### config.mk
export PLATFORM = ihp-sg13g2
export DESIGN_NAME = simple_bus_master
export DESIGN_NICKNAME = d
export VERILOG_FILES = /design/src/rtl/simple_bus_pkg.sv /design/src/rtl/simple_bus_req_fifo.sv /design/src/rtl/simple_bus_master.sv
export SDC_FILE = /design/constraint.sdc
export NUM_CORES = 1
export LEC_CHECK = 0
export BUFFER_PORTS_ARGS = -buffer_cell sg13g2_buf_1
export CORE_ASPECT_RATIO = 0.9
export CORE_MARGIN = 17
export CORE_UTILIZATION = 45
export CTS_CLUSTER_DIAMETER = 100
export DETAILED_ROUTE_END_ITERATION = 6
export PLACE_DENSITY = 0.66
export SETUP_SLACK_MARGIN = 0.4
export SLEW_MARGIN = 5
export SYNTH_ARGS = -nofsm -noshare
export SYNTH_HDL_FRONTEND = slang
export SYNTH_HIERARCHICAL = 1
export SYNTH_SLANG_ARGS = --single-unit
### constraint.sdc
create_clock -name clk -period 1.23 [get_ports clk]
set_input_delay 0.123 -clock clk [delete_from_list [all_inputs] [get_ports clk]]
set_output_delay 0.123 -clock clk [all_outputs]
set_load 0.05 [all_outputs]
### src/rtl/simple_bus_pkg.sv
// Shared types and defaults for the simple_bus initiator.
// Holds the transaction FSM state encoding and the default command width and timeout.
package simple_bus_pkg;

  localparam int CMD_W_DEF   = 4;
  localparam int TIMEOUT_DEF = 64;

  typedef enum logic [2:0] {
    IDLE  = 3'd0,
    ISSUE = 3'd1,
    WAIT  = 3'd2,
    RESP  = 3'd3,
    REARM = 3'd4
  } state_t;

endpackage

### src/rtl/simple_bus_req_fifo.sv
// Request queue for the simple_bus initiator.
// The head entry is visible on dout while the queue is non-empty.
module simple_bus_req_fifo #(
  parameter int WIDTH = 4,
  parameter int DEPTH = 4
) (
  input  logic             clk,
  input  logic             rst,
  input  logic             push,
  input  logic             pop,
  input  logic [WIDTH-1:0] din,
  output logic [WIDTH-1:0] dout,
  output logic             full,
  output logic             empty
);

  localparam int AW = $clog2(DEPTH);

  logic [WIDTH-1:0] mem [DEPTH];
  logic [AW:0]      wr_ptr_reg;
  logic [AW:0]      rd_ptr_reg;
  logic             push_ok;
  logic             pop_ok;

  assign push_ok = push && !full;
  assign pop_ok  = pop && !empty;

  // The extra pointer bit tells a full queue apart from an empty one.
  assign empty = (wr_ptr_reg == rd_ptr_reg);
  assign full  = (wr_ptr_reg[AW] != rd_ptr_reg[AW]) &&
                 (wr_ptr_reg[AW-1:0] == rd_ptr_reg[AW-1:0]);

  assign dout = mem[rd_ptr_reg[AW-1:0]];

  always_ff @(posedge clk) begin
    if (rst) begin
      wr_ptr_reg <= '0;
      rd_ptr_reg <= '0;
    end else begin
      if (push_ok) wr_ptr_reg <= wr_ptr_reg + 1'b1;
      if (pop_ok)  rd_ptr_reg <= rd_ptr_reg + 1'b1;
    end
  end

  always_ff @(posedge clk) begin
    if (push_ok) mem[wr_ptr_reg[AW-1:0]] <= din;
  end

endmodule

### src/rtl/simple_bus_master.sv
// simple_bus initiator: queues commands, strobes them to the responder, waits for
// done or timeout, reports upstream, then re-arms the responder with bus_rst.
module simple_bus_master
  import simple_bus_pkg::*;
#(
  parameter int CMD_W      = CMD_W_DEF,
  parameter int FIFO_DEPTH = 4,
  parameter int TIMEOUT    = TIMEOUT_DEF,
  parameter int CNT_W      = 8
) (
  input  logic             clk,
  input  logic             rst,
  input  logic             req_valid,
  output logic             req_ready,
  input  logic [CMD_W-1:0] req_cmd,
  output logic             rsp_valid,
  output logic [CMD_W-1:0] rsp_cmd,
  output logic             rsp_timeout,
  output logic [CNT_W-1:0] rsp_cycles,
  output logic             bus_en,
  output logic [CMD_W-1:0] bus_cmd,
  input  logic             bus_done,
  output logic             bus_rst,
  output logic             busy
);

  localparam logic [CNT_W-1:0] TIMEOUT_C = CNT_W'(TIMEOUT);

  state_t           state_reg, state_next;
  logic [CMD_W-1:0] cur_cmd_reg, cur_cmd_next;
  logic [CNT_W-1:0] counter_reg, counter_next;
  logic [CMD_W-1:0] rsp_cmd_reg, rsp_cmd_next;
  logic             rsp_timeout_reg, rsp_timeout_next;
  logic [CNT_W-1:0] rsp_cycles_reg, rsp_cycles_next;
  logic             done_q_reg;
  logic             done_rise;

  logic             fifo_pop;
  logic             fifo_full;
  logic             fifo_empty;
  logic [CMD_W-1:0] fifo_dout;

  simple_bus_req_fifo #(
    .WIDTH (CMD_W),
    .DEPTH (FIFO_DEPTH)
  ) u_req_fifo (
    .clk   (clk),
    .rst   (rst),
    .push  (req_valid),
    .pop   (fifo_pop),
    .din   (req_cmd),
    .dout  (fifo_dout),
    .full  (fifo_full),
    .empty (fifo_empty)
  );

  // A done level already present at issue never produces an edge, so an
  // un-rearmed responder surfaces as a timeout.
  assign done_rise = bus_done && !done_q_reg;

  always_ff @(posedge clk) begin
    if (rst) begin
      state_reg       <= IDLE;
      cur_cmd_reg     <= '0;
      counter_reg     <= '0;
      rsp_cmd_reg     <= '0;
      rsp_timeout_reg <= 1'b0;
      rsp_cycles_reg  <= '0;
      done_q_reg      <= 1'b0;
    end else begin
      state_reg       <= state_next;
      cur_cmd_reg     <= cur_cmd_next;
      counter_reg     <= counter_next;
      rsp_cmd_reg     <= rsp_cmd_next;
      rsp_timeout_reg <= rsp_timeout_next;
      rsp_cycles_reg  <= rsp_cycles_next;
      done_q_reg      <= bus_done;
    end
  end

  always_comb begin
    state_next       = state_reg;
    cur_cmd_next     = cur_cmd_reg;
    counter_next     = counter_reg;
    rsp_cmd_next     = rsp_cmd_reg;
    rsp_timeout_next = rsp_timeout_reg;
    rsp_cycles_next  = rsp_cycles_reg;
    fifo_pop         = 1'b0;

    case (state_reg)
      IDLE: begin
        if (!fifo_empty) begin
          fifo_pop     = 1'b1;
          cur_cmd_next = fifo_dout;
          state_next   = ISSUE;
        end
      end
      ISSUE: begin
        counter_next = CNT_W'(1);
        state_next   = WAIT;
      end
      WAIT: begin
        // done is checked first so a rise on the last allowed cycle still counts.
        if (done_rise) begin
          rsp_cmd_next     = cur_cmd_reg;
          rsp_cycles_next  = counter_reg;
          rsp_timeout_next = 1'b0;
          state_next       = RESP;
        end else if (counter_reg == TIMEOUT_C) begin
          rsp_cmd_next     = cur_cmd_reg;
          rsp_cycles_next  = TIMEOUT_C;
          rsp_timeout_next = 1'b1;
          state_next       = RESP;
        end else begin
          counter_next = counter_reg + CNT_W'(1);
        end
      end
      RESP:    state_next = REARM;
      REARM:   state_next = IDLE;
      default: state_next = IDLE;
    endcase
  end

  assign req_ready   = !fifo_full;
  assign bus_en      = (state_reg == ISSUE);
  assign bus_cmd     = cur_cmd_reg;
  assign bus_rst     = rst || (state_reg == REARM);
  assign rsp_valid   = (state_reg == RESP);
  assign rsp_cmd     = rsp_cmd_reg;
  assign rsp_timeout = rsp_timeout_reg;
  assign rsp_cycles  = rsp_cycles_reg;
  assign busy        = (state_reg != IDLE) || !fifo_empty;

endmodule

### After elaboration in Yosys (flattened, before gate mapping)

Memories as Yosys holds them, arrays and structs flattened. A register that Yosys moved wholly into a read port is not among the register bits.
Index checks and enable logic that the tools add are counted.

* output and inout port bits: 22
* memories kept: 1
* flip-flop bits (word level): 31
* bits in writable memories: 16
* input port bits: 8
* logic and storage cells: 59

* eq/ne operators: 12
* add/sub/neg operators: 3
* reduce and logical (&&, ||, !) cells: 17
* bitwise gates (word level): 1
* mux-type cells: 17

Memory list
* u_req_fifo.mem: depth 4, width 4, read ports 1, clocked after Yosys merged registers in 1, wr ports 1, line simple_bus_req_fifo.sv:19 `logic [WIDTH-1:0] mem [DEPTH];`

Operators with widths (number)
* 8-bit 2-to-1 mux: 4
* 8-bit one-hot mux with 2 select lines: 1
* 3-bit one-hot mux with 4 select lines: 1
* 3-bit 2-to-1 mux: 3
* 8-bit by 1-bit adder with 8-bit output (second input constant): 1
* 8-bit by 7-bit equality test with 1-bit output (second input constant): 1
* 4-bit 2-to-1 mux: 2
* 3-bit by 1-bit adder with 3-bit output (second input constant): 2
* 3-bit by 2-bit equality test with 1-bit output (second input constant): 2
* 1-bit 2-to-1 mux: 6
* 2-bit inequality test (second input constant): 3
* 2-bit AND reduction: 3
* 1-bit logical AND: 4
* 2-bit nonzero test: 2
* 3-bit by 1-bit equality test with 1-bit output (second input constant): 1
* 3-bit equality test: 1
* 3-bit equality test (second input constant): 1
* 1-bit zero test: 3
* 3-bit zero test: 1
* 3-bit inequality test (second input constant): 1
* 3-bit AND reduction: 1
* 3-bit nonzero test: 1
* 2-bit equality test: 1
* 1-bit logical OR: 2
* 2 further kinds: 2

### Logic depth before layout (Yosys ltp)

Gate-level depths: netlist of run 1.

* word-level depth: 6
* gate-level depth with buffers: 7
* gate-level depth less buffers: 7

### By module

The synthesis of run 1 kept the hierarchy.

Modules (own cells, without submodules)
* simple_bus_master: area each 2926.4 um^2, sequential area each 1420.7 um^2, instances 1, cells an instance 185
* simple_bus_req_fifo: area each 2055.7 um^2, sequential area each 1175.7 um^2, instances 1, cells an instance 82

### Worst setup path after synthesis of run 1

Ideal clock, no wire load.

* path kind: register -> register
* start point: register u_req_fifo.wr_ptr_reg[0]
* end point: register u_req_fifo.rd_ptr_reg[2]
* setup slack: 36 ps
* buffers on the path: 0
* stages on the path, launching flop included: 8
* data arrival time: 1072 ps
* required time: 1108 ps
* cells stage by stage: dfrbpq_1 > xor2_1 > nor3_2 > nand2b_1 > inv_1 > nand3_1 > or3_1 > a21oi_1

* longest elaborated chain between the ends: 4
* elaborated cells between the ends (all ways): 5

Ends and longest elaborated chain
* start, declared: line simple_bus_req_fifo.sv:20 `logic [AW:0] wr_ptr_reg;`
* start signal, assigned: line simple_bus_req_fifo.sv:40 `if (push_ok) wr_ptr_reg <= wr_ptr_reg + 1'b1;`
* 3-bit equality test: line simple_bus_req_fifo.sv:29 `assign empty = (wr_ptr_reg == rd_ptr_reg);`
* net fifo_empty: line simple_bus_master.sv:40 `logic fifo_empty;`
* 1-bit 2-to-1 mux: line simple_bus_master.sv:92 `if (!fifo_empty) begin`
* 1-bit 2-to-1 mux: line simple_bus_master.sv:90 `case (state_reg)`
* net fifo_pop: line simple_bus_master.sv:38 `logic fifo_pop;`
* 1-bit logical AND: line simple_bus_req_fifo.sv:26 `assign pop_ok = pop && !empty;`
* end signal, assigned: line simple_bus_req_fifo.sv:41 `if (pop_ok) rd_ptr_reg <= rd_ptr_reg + 1'b1;`
* end, declared: line simple_bus_req_fifo.sv:21 `logic [AW:0] rd_ptr_reg;`

The timed path passes the listed nets, and every way through them passes these cells.
A chain may end at the register's enable or synchronous reset.

### Worst setup path in the final report of run 1

* start point: register u_req_fifo.wr_ptr_reg[1]
* end point: memory u_req_fifo.mem[3][0]

* longest elaborated chain between the ends: 6

Ends and longest elaborated chain
* 2-bit equality test: line simple_bus_req_fifo.sv:31 `(wr_ptr_reg[AW-1:0] == rd_ptr_reg[AW-1:0]);`
* 1-bit logical AND: line simple_bus_req_fifo.sv:30 `assign full = (wr_ptr_reg[AW] != rd_ptr_reg[AW]) &&`
* net fifo_full: line simple_bus_master.sv:39 `logic fifo_full;`
* 1-bit zero test: line simple_bus_req_fifo.sv:25 `assign push_ok = push && !full;`
* 1-bit logical AND: line simple_bus_req_fifo.sv:25
* 1-bit 2-to-1 mux: line simple_bus_req_fifo.sv:46 `if (push_ok) mem[wr_ptr_reg[AW-1:0]] <= din;`
* 1-bit 2-to-1 mux (implied by the code): line simple_bus_req_fifo.sv:46
* end, declared: line simple_bus_req_fifo.sv:19

The timed path passes the listed nets, and every way through them passes these cells.

==> run metrics, run 1 <==
run status complete, no violations; # IOs 30; DIE WIDTH between 100 and 150 µm; Critical Path RT around 1.4 ns; DRC 0; WL final about 9400 µm; Initial Util between 40 and 50%; layout cell share with drive strength beyond 1 ~25%; Final Hold Viols 0; Yosys cell types 32; r2r setup slk roughly 0.13 ns; Synth top area share 52.1%; Leak Pwr between 200 and 300 nW; Avg Cell Area, Syn around 19 µm²; Final Wtd Congestion about 0.48; worst setup margin between 0.1 and 0.15 ns; total number of vias between 2000 and 2500; main combinational cell family by area after synthesis simple AND/OR/NAND/NOR gates; worst min-delay path class primary input to flop; Inserted Clock Buffers 9; cell with the most instances after synthesis dfrbpq_1; vias in the first global route between 2000 and 2500; global-route wire length before repair around 15000 µm; Min Clock Period, post-route between 1 and 1.5 ns; worst setup path class flop to flop; XOR/XNOR share of the synthesized area under 10%; CP top delay family buffers and inverters; Layout Nets ~430; simple-gate share of the synthesized area ~23%; pins over their fanout limit 0; routed vias/inst 5.40; # diodes 0; antenna viol nets, final 0; fmax 0.905 GHz; power per cell area 684 nW/µm²; row cnt 25; Inst Count DP 360; worst slack at placement just under 0.09 ns; I/O Buffers 29; Die ar. 19400 µm²; Post-Syn Area roughly 5000 µm²; worst stage delay on the critical path 0.20 ns; compound-gate portion of the synthesized area approximately 5.8%; TritonCTS Sinks 53; ys flop type dfrbpq_1; crit-path max FO 5; Core Area 10400 µm²; Fillers roughly 550; Buf+Inv Stages, Crit Path 2; setup violators final 0; Iteration-0 DRC Markers ~140; die height around 130 µm; Final Non-Filler Cells 420; DR pass1 iterations 4; MaxCap Viol Count 0; Worst Path Arrival about 1.2 ns; Root Buffer buf_4; YS warnings 4; Setup TNS Final 0 ns; hpwl dp approximately 6500 µm; n_taps 0; Yosys reg bits 53; Post-CTS Hold Fix Bufs 0; Commonest cells post-synth dfrbpq_1 (53), mux2_1 (23), nand2_1 (21); CP max stage cell dfrbpq_2; global route overflow 0; Largest register FFs 16; Avg WL per Cell ~22 µm; RSZ-0062 raised after global routing true; Setup crit start kind flop; top cells by area, synth dfrbpq_1 (52%), mux2_1 (8.4%), nor2b_1 (3.6%); Seq/Total Area, Yosys ~52%; critical-path cell list xor2_1 -> nor3_2 -> buf_2 -> nor3_2 -> buf_2 -> mux2_1; Syn-to-layout area delta 32.4%; Tot GR Track Use between 6 and 7%; H-Tree Level Count 3; Synth area leader dfrbpq_1; CTS tree built; Slew Limit Fails 0; critical path endpoint category flop; worst skew pair latency 0.23 ns; clk buf depth 2; clock-pin transition on the worst setup and hold timing paths roughly 0.050 ns; Cells after Synth about 270; Tcrit/Tclk final 89.8%; Fin Clk Skew about 0.0054 ns; largest net degree at the start of global routing 9; mux contribution to synthesized area a little under an eighth; Slew HR 91.0%; Tightest Pin Transition roughly 0.22 ns; initial antenna violation count 0; peak supply drop between 0.008 and 0.009 V
==> metal layers <==
layer / share of wire (%) / wire (µm) / global-route usage, %
Metal3: 48 / 4520 / 11.8
Metal5: 0 / 0 / 0
Metal4: 2.5 / 236 / 0
Metal2: 49 / 4650 / 15.9
==> worst paths after layout <==
check	endpoint	from	cells past startpoint
worst min-delay path	done_q_reg	bus_done	2
worst max-delay path	u_req_fifo/mem[3][0]	u_req_fifo/wr_ptr_reg[1]	6
worst min register to register	bus_cmd[2]	bus_cmd[2]	2
worst max register to register	u_req_fifo/mem[3][0]	u_req_fifo/wr_ptr_reg[1]	6
==> through the flow <==
step                area [µm²]  power [mW]  hold slack [ns]  util (%)
finish                    6600        4.51           0.0681      63.3
global route              6600        4.71           0.0458      63.3
CTS                       6380        4.41           0.0389      61.2
detailed placement        5670        3.52            0.278      54.3
global placement          5670        3.50            0.276      54.3
floorplan                 5440        3.35            0.173         -
==> cell families after synthesis <==
logic type	Yosys count
XOR/XNOR	10
AND/OR/NAND/NOR	119
AO/OA/AOI/OAI	29
flip-flops	53
multiplexers	27
other	2
buffers and inverters	27
==> cells in the final DEF, fill, tap and decap left out, types with 4 or more instances in the layout <==
cell type / n
buf_1: 60
mux2_1: 23
dfrbpq_1: 40
buf_4: 14
nand2_1: 17
nor2_1: 13
nor2_2: 4
a22oi_1: 7
xor2_1: 4
inv_1: 10
nor2b_1: 19
nand3b_1: 8
nand2_2: 4
xnor2_1: 6
a21oi_2: 7
nand3_1: 18
nor3_2: 6
dfrbpq_2: 13
nor4_2: 5
o21ai_1: 7
tiehi: 53
mux4_1: 4
a21oi_1: 5
buf_8: 15
buf_2: 26
nand4_1: 8
==> area by class of cell <==
type	instances	area (µm²)	share of cell area, %
Clock inverter	3	16.3	0.247
Multi-Input combinational cell	185	2280	34.5
Clock buffer	11	145	2.20
Tie cell	53	385	5.83
Timing Repair Buffer	104	1080	16.4
Sequential cell	53	2620	39.7
Inverter	11	70.8	1.07
==> timing repair <==
item | in CTS | in global routing
setup buffers | 35 | 11
pin swaps | 23 | 16
gates resized for setup | 66 | 28
endpoints found under the setup margin | 55 | 63
==> worst register-to-register path, delay by kind of cell (launching register included) <==
kind	cells	stage delay, ns
and+or+nand+nor	2	0.19
xor gates and xnor gates	1	0.19
buffers and inverters	2	0.25
DFF	1	0.20
muxes	1	0.17
==> report_power, final <==
part / total, mW / internal (mW) / switching (mW)
sequential: 2.76 / 2.64 / 0.120
combinational: 1.08 / 0.553 / 0.527
clock: 0.672 / 0.296 / 0.376
total: 4.51 / 3.49 / 1.02
Note: power is estimated with default switching activity, not from simulation.
==> inputs of run 2 (changes only) <==
--- a/config.mk
+++ b/config.mk
@@ -6,7 +6,7 @@
 export NUM_CORES = 1
 export LEC_CHECK = 0
 export BUFFER_PORTS_ARGS = -buffer_cell sg13g2_buf_1
-export CORE_ASPECT_RATIO = 0.9
+export CORE_ASPECT_RATIO = 1.75
 export CORE_MARGIN = 17
 export CORE_UTILIZATION = 45
 export CTS_CLUSTER_DIAMETER = 100
==> run 2 against run 1 <==
  * Register-to-register slack about the same
  * Final area down 0.22%
  * Die area up 1.4%
  * Worst hold slack better by 0.013 ns
  * Largest cell class unchanged
  * Highest routed layer is now Metal5
==> run metrics, run 2 (synthesized netlist as in run 1, its figures left out) <==
Slew Limit Fails 0; # diodes 0; die height around 170 µm; internal power approximately 3.5 mW; Root Buffer buf_4; initial antenna violation count 0; Most Used Layer, Global Route Metal2; hpwl dp approximately 6300 µm; routed vias/inst roughly 5.5; worst min-delay path class primary input to flop; Final Wtd Congestion roughly 0.46; # IOs 30; Syn-to-layout area delta 32.2%; worst skew pair latency approximately 0.24 ns; DRC 0; Iteration-0 DRC Markers 99; most common cell after layout, fill and taps aside buf_1; power per cell area 683 nW/µm²; Leak Pwr about 300 nW; total number of vias between 2000 and 2500; worst slack at placement 0.109 ns; Net Sw Frac between 20% and 30%; setup violators final 0; worst setup margin approximately 0.13 ns; Finished Core Util 61.1%; worst setup path class flop to flop; Tot GR Track Use under 10%; Fin Clk Skew 0.00740 ns; n_taps 0; Metal4 usage less than 1%; critical path endpoint category flop; largest net degree at the start of global routing 9; DIE WIDTH around 110 µm; MaxCap Viol Count 0; WL final approximately 9000 µm; Setup TNS Final 0 ns; Tcrit/Tclk final roughly nine tenths; Final Non-Filler Cells approximately 410; Critical Path RT between 1 and 1.5 ns; Min Clock Period, post-route ~1.1 ns; Largest register FFs 16; Worst Path Arrival 1.22 ns; Final Hold Viols 0; Die ar. 19700 µm²; Switching Power approximately 1.0 mW; commonest cells after routing, fill and taps aside buf_1 (54), tiehi (53), dfrbpq_1 (39); TritonCTS Sinks between 50 and 60; DR pass1 iterations 4; vias in the first global route 2278; antenna viol nets, final 0; Setup crit start kind flop; global-route wire length before repair around 14000 µm; Slew HR 87.3%; H-Tree Level Count 3; crit-path max FO 5; Inserted Clock Buffers 9; run status complete, no violations; Logic pwr share around a quarter; Layout Nets 416; Metal2 Resource Use GR between 10% and 20%; clk buf depth 2; layout cell share with drive strength beyond 1 between 20% and 30%; Metal3 Use GR 8.20%; I/O Buffers 29; Initial Util 46.2%; global route overflow 0; Tot Pwr 4.50 mW; clock-pin transition on the worst setup and hold timing paths around 0.060 ns; pins over their fanout limit 0; Inst Count DP ~360; Core Area ~11000 µm²; Tightest Pin Transition 0.319 ns; Avg WL per Cell between 20 and 25 µm; Sequential Power Share 61.0%; row cnt 36; RSZ-0062 raised after global routing true; peak supply drop about 0.0084 V; CTS tree built; clock share of power 15.4%; fmax between 0.9 and 1 GHz
[run 2: final cells by class]
cell class,count,area [µm²]
clock buffers,12,152
clock inverters,3,16.3
fillers,561,4190
inverters,11,78.0
multi-input cells,185,2260
flip-flops and latches,53,2620
tie cells,53,385
repair buffers,95,1070
[run 2: per-layer routing]
| layer | up-vias | wire length, µm |
|---|---|---|
| Metal1 | 1211 | - |
| Metal2 | 980 | 5490 |
| Metal3 | 67 | 2970 |
| Metal4 | 5 | 544 |
| Metal5 | - | 20 |
[run 2: power by group through the flow]
| stage | combinational [mW] | clock [mW] | sequential (mW) |
|---|---|---|---|
| after floorplan | 0.547 | 0 | 2.80 |
| after global placement | 0.707 | 0 | 2.78 |
| after detailed placement | 0.716 | 0 | 2.79 |
| after CTS | 1.01 | 0.719 | 2.75 |
| after global routing | 1.13 | 0.783 | 2.76 |
| final | 1.06 | 0.695 | 2.74 |
[run 2: what timing repair did]
item,4_1_cts,5_1_grt
endpoints found under the setup margin,56,62
gates resized for setup,76,17
hold buffers,0,0
pin swaps,26,11
setup buffers,34,6
cloned,0,0
[run 2: final timing paths]
path	start	endpoint	slack [ns]	cells past startpoint
max	u_req_fifo/wr_ptr_reg[0]	u_req_fifo/mem[3][1]	0.13	7
min	bus_done	done_q_reg	0.08	2
max reg2reg	u_req_fifo/wr_ptr_reg[0]	u_req_fifo/mem[3][1]	0.13	7
min reg2reg	bus_cmd[3]	bus_cmd[3]	0.31	2
[run 2: worst max-delay path, stage by stage, from the launching register on]
cell and delay (ns):
dfrbpq_2 0.20, xor2_1 0.16, nor3_2 0.08, buf_2 0.10, buf_1 0.08, nor3_2 0.09
buf_8 0.11, mux2_1 0.16
[run 2: stage by stage]
step                      hold slack [ns]  cell area [µm²]
after global routing               0.0674             6580
after CTS                          0.0615             6460
after floorplan                     0.173             5440
after detailed placement            0.283             5650
final                              0.0814             6580
after global placement              0.276             5650
==> inputs of run 3 (changes only) <==
--- a/config.mk
+++ b/config.mk
@@ -8,10 +8,10 @@
 export BUFFER_PORTS_ARGS = -buffer_cell sg13g2_buf_1
 export CORE_ASPECT_RATIO = 1.75
 export CORE_MARGIN = 17
-export CORE_UTILIZATION = 45
+export CORE_UTILIZATION = 40
 export CTS_CLUSTER_DIAMETER = 100
 export DETAILED_ROUTE_END_ITERATION = 6
-export PLACE_DENSITY = 0.66
+export PLACE_DENSITY = 0.59
 export SETUP_SLACK_MARGIN = 0.4
 export SLEW_MARGIN = 5
 export SYNTH_ARGS = -nofsm -noshare
==> run 3 against run 2 <==
  * Maximum frequency is 1.1% higher
  * Register-to-register slack about the same
  * Clock-buffer cell count stayed put
  * Worst hold slack improved by 0.066 ns
  * Utilization decreased by 5.8 points
  * First-iteration DRC count decreased by 6.1%
  * Critical path depth up 1
  * Final cell count increased by 2.7%
  * Global-route usage down 0.77 points
  * Sequential share of layout area down 0.60 points
  * Combinational power hardly changed
  * Largest cell class unchanged
  * Sequential cell count did not move
==> run metrics, run 3 (synthesized netlist as in run 1, its figures left out) <==
run status complete, no violations; row cnt 38; Setup crit start kind flop; worst reg2reg path depth 8; DRC 0; initial antenna violation count 0; most common cell after layout, fill and taps aside buf_1; Die ar. 21500 µm²; multi-input logic area approximately 2300 µm²; vias in the first global route approximately 2300; DIE WIDTH 118 µm; die height 182 µm; clock-pin transition on the worst setup and hold timing paths 0.03 ns; Metal3 Use GR around 7.5%; Final Hold Viols 0; Worst Path Arrival between 1 and 1.5 ns; total number of vias roughly 2300; Tcrit/Tclk final roughly nine tenths; crit-path max FO 4; design area 6670 µm²; critical path endpoint category flop; power per cell area 719 nW/µm²; Initial Util between 40% and 50%; worst skew pair latency 0.18 ns; CTS tree built; # IOs 30; Avg WL per Cell around 21 µm; peak supply drop 0.00698 V; hpwl dp 6430 µm; worst slack at placement about 0.1 ns; r2r setup slk about 0.14 ns; setup violators final 0; largest net degree at the start of global routing 9; Inserted Clock Buffers 9; H-Tree Level Count 3; Setup TNS Final 0 ns; Core Area roughly 12000 µm²; Fin Clk Skew between 0.003 and 0.004 ns; Syn-to-layout area delta 33.9%; worst min-delay path class primary input to flop; RSZ-0062 raised after global routing true; Iteration-0 DRC Markers between 90 and 100; worst setup path class flop to flop; Root Buffer buf_8; layout cell share with drive strength beyond 1 22.2%; n_taps 0; storage element area about 2600 µm²; Final Wtd Congestion ~0.46; global route overflow 0; pins over their fanout limit 0; Inst Count DP 360; MaxCap Viol Count 0; Slew HR roughly 91%; Layout Nets between 400 and 500; antenna viol nets, final 0; Fillers 681; clk buf depth 2; routed vias/inst between 5 and 6; Most Used Layer, Global Route Metal2; commonest cells after routing, fill and taps aside buf_1 (70), tiehi (53), dfrbpq_1 (42); reg-to-reg critical path startpoint u_req_fifo/wr_ptr_reg[0]; Metal2 Resource Use GR ~17%; TritonCTS Sinks 53; CP startpoint u_req_fifo/wr_ptr_reg[0]; # diodes 0; Leak Pwr around 370 nW; worst setup margin approximately 0.14 ns; I/O Buffers 29; Min Clock Period, post-route ~1.1 ns; global-route wire length before repair roughly 14000 µm; Final Non-Filler Cells around 420; fmax 0.920 GHz; Metal4 usage 0%; Slew Limit Fails 0; area of placed instances 5680 µm²; WL final 8930 µm; Tightest Pin Transition around 0.23 ns; DR pass1 iterations 4; Largest register FFs 16; Tot GR Track Use 5.83%; Critical Path RT around 1.3 ns
[run 3: cell count changes in the layout (fill, tap and decap cells not counted), sizes merged]
| cell | delta |
|---|---|
| buf | +11 |
[run 3: power by group]
part	switching [mW]	internal (mW)	total, mW
combinational	0.521	0.521	1.04
sequential	0.0995	2.65	2.75
clock	0.428	0.573	1.00
[run 3: worst min path at each step]
stage	start	end	slack, ns	depth (start not counted)
floorplan	rst	u_req_fifo/wr_ptr_reg[1]	0.17	1
global placement	state_reg[2]	state_reg[1]	0.28	1
detailed placement	state_reg[2]	state_reg[1]	0.28	1
CTS	bus_done	done_q_reg	0.12	2
global route	bus_done	done_q_reg	0.13	2
finish	bus_done	done_q_reg	0.15	2
[run 3: routing by layer]
layer | up-vias | wire, µm
Metal1 | 1231 | -
Metal2 | 982 | 5590
Metal3 | 47 | 3090
Metal4 | 0 | 243
Metal5 | - | 0
[run 3: through the flow]
| stage | util [%] | total power [mW] | hold WS (ns) |
|---|---|---|---|
| 4_1_cts | 53.8 | 4.71 | 0.117 |
| 3_3_place_gp | 47.1 | 3.50 | 0.278 |
| 6_report | 55.3 | 4.80 | 0.148 |
| 2_1_floorplan | - | 3.35 | 0.173 |
| 5_1_grt | 55.3 | 5.01 | 0.128 |
| 3_5_place_dp | 47.1 | 3.51 | 0.280 |
[run 3: worst max-delay path, cell delays in order, from the launching register on]
cell and delay (ns):
dfrbpq_2 0.19, xor2_1 0.16, nor3_2 0.07, nand2b_1 0.12, inv_2 0.07, buf_2 0.09
nand2_2 0.05, or3_1 0.14, a21oi_2 0.07
[run 3: layout make-up]
| type | instances | share of cell area [%] |
|---|---|---|
| Sequential cell | 53 | 39.2 |
| Multi-Input combinational cell | 185 | 34.0 |
| Timing Repair Buffer | 106 | 16.3 |
| Tie cell | 53 | 5.77 |
| Clock buffer | 12 | 3.51 |
| Inverter | 11 | 1.03 |
| Clock inverter | 3 | 0.245 |
[run 3: timing repair]
action	4_1_cts	5_1_grt
cloned	0	0
pin swaps	30	22
setup buffers	36	12
gates resized for setup	58	18
hold buffers	0	0
endpoints found under the setup margin	55	55
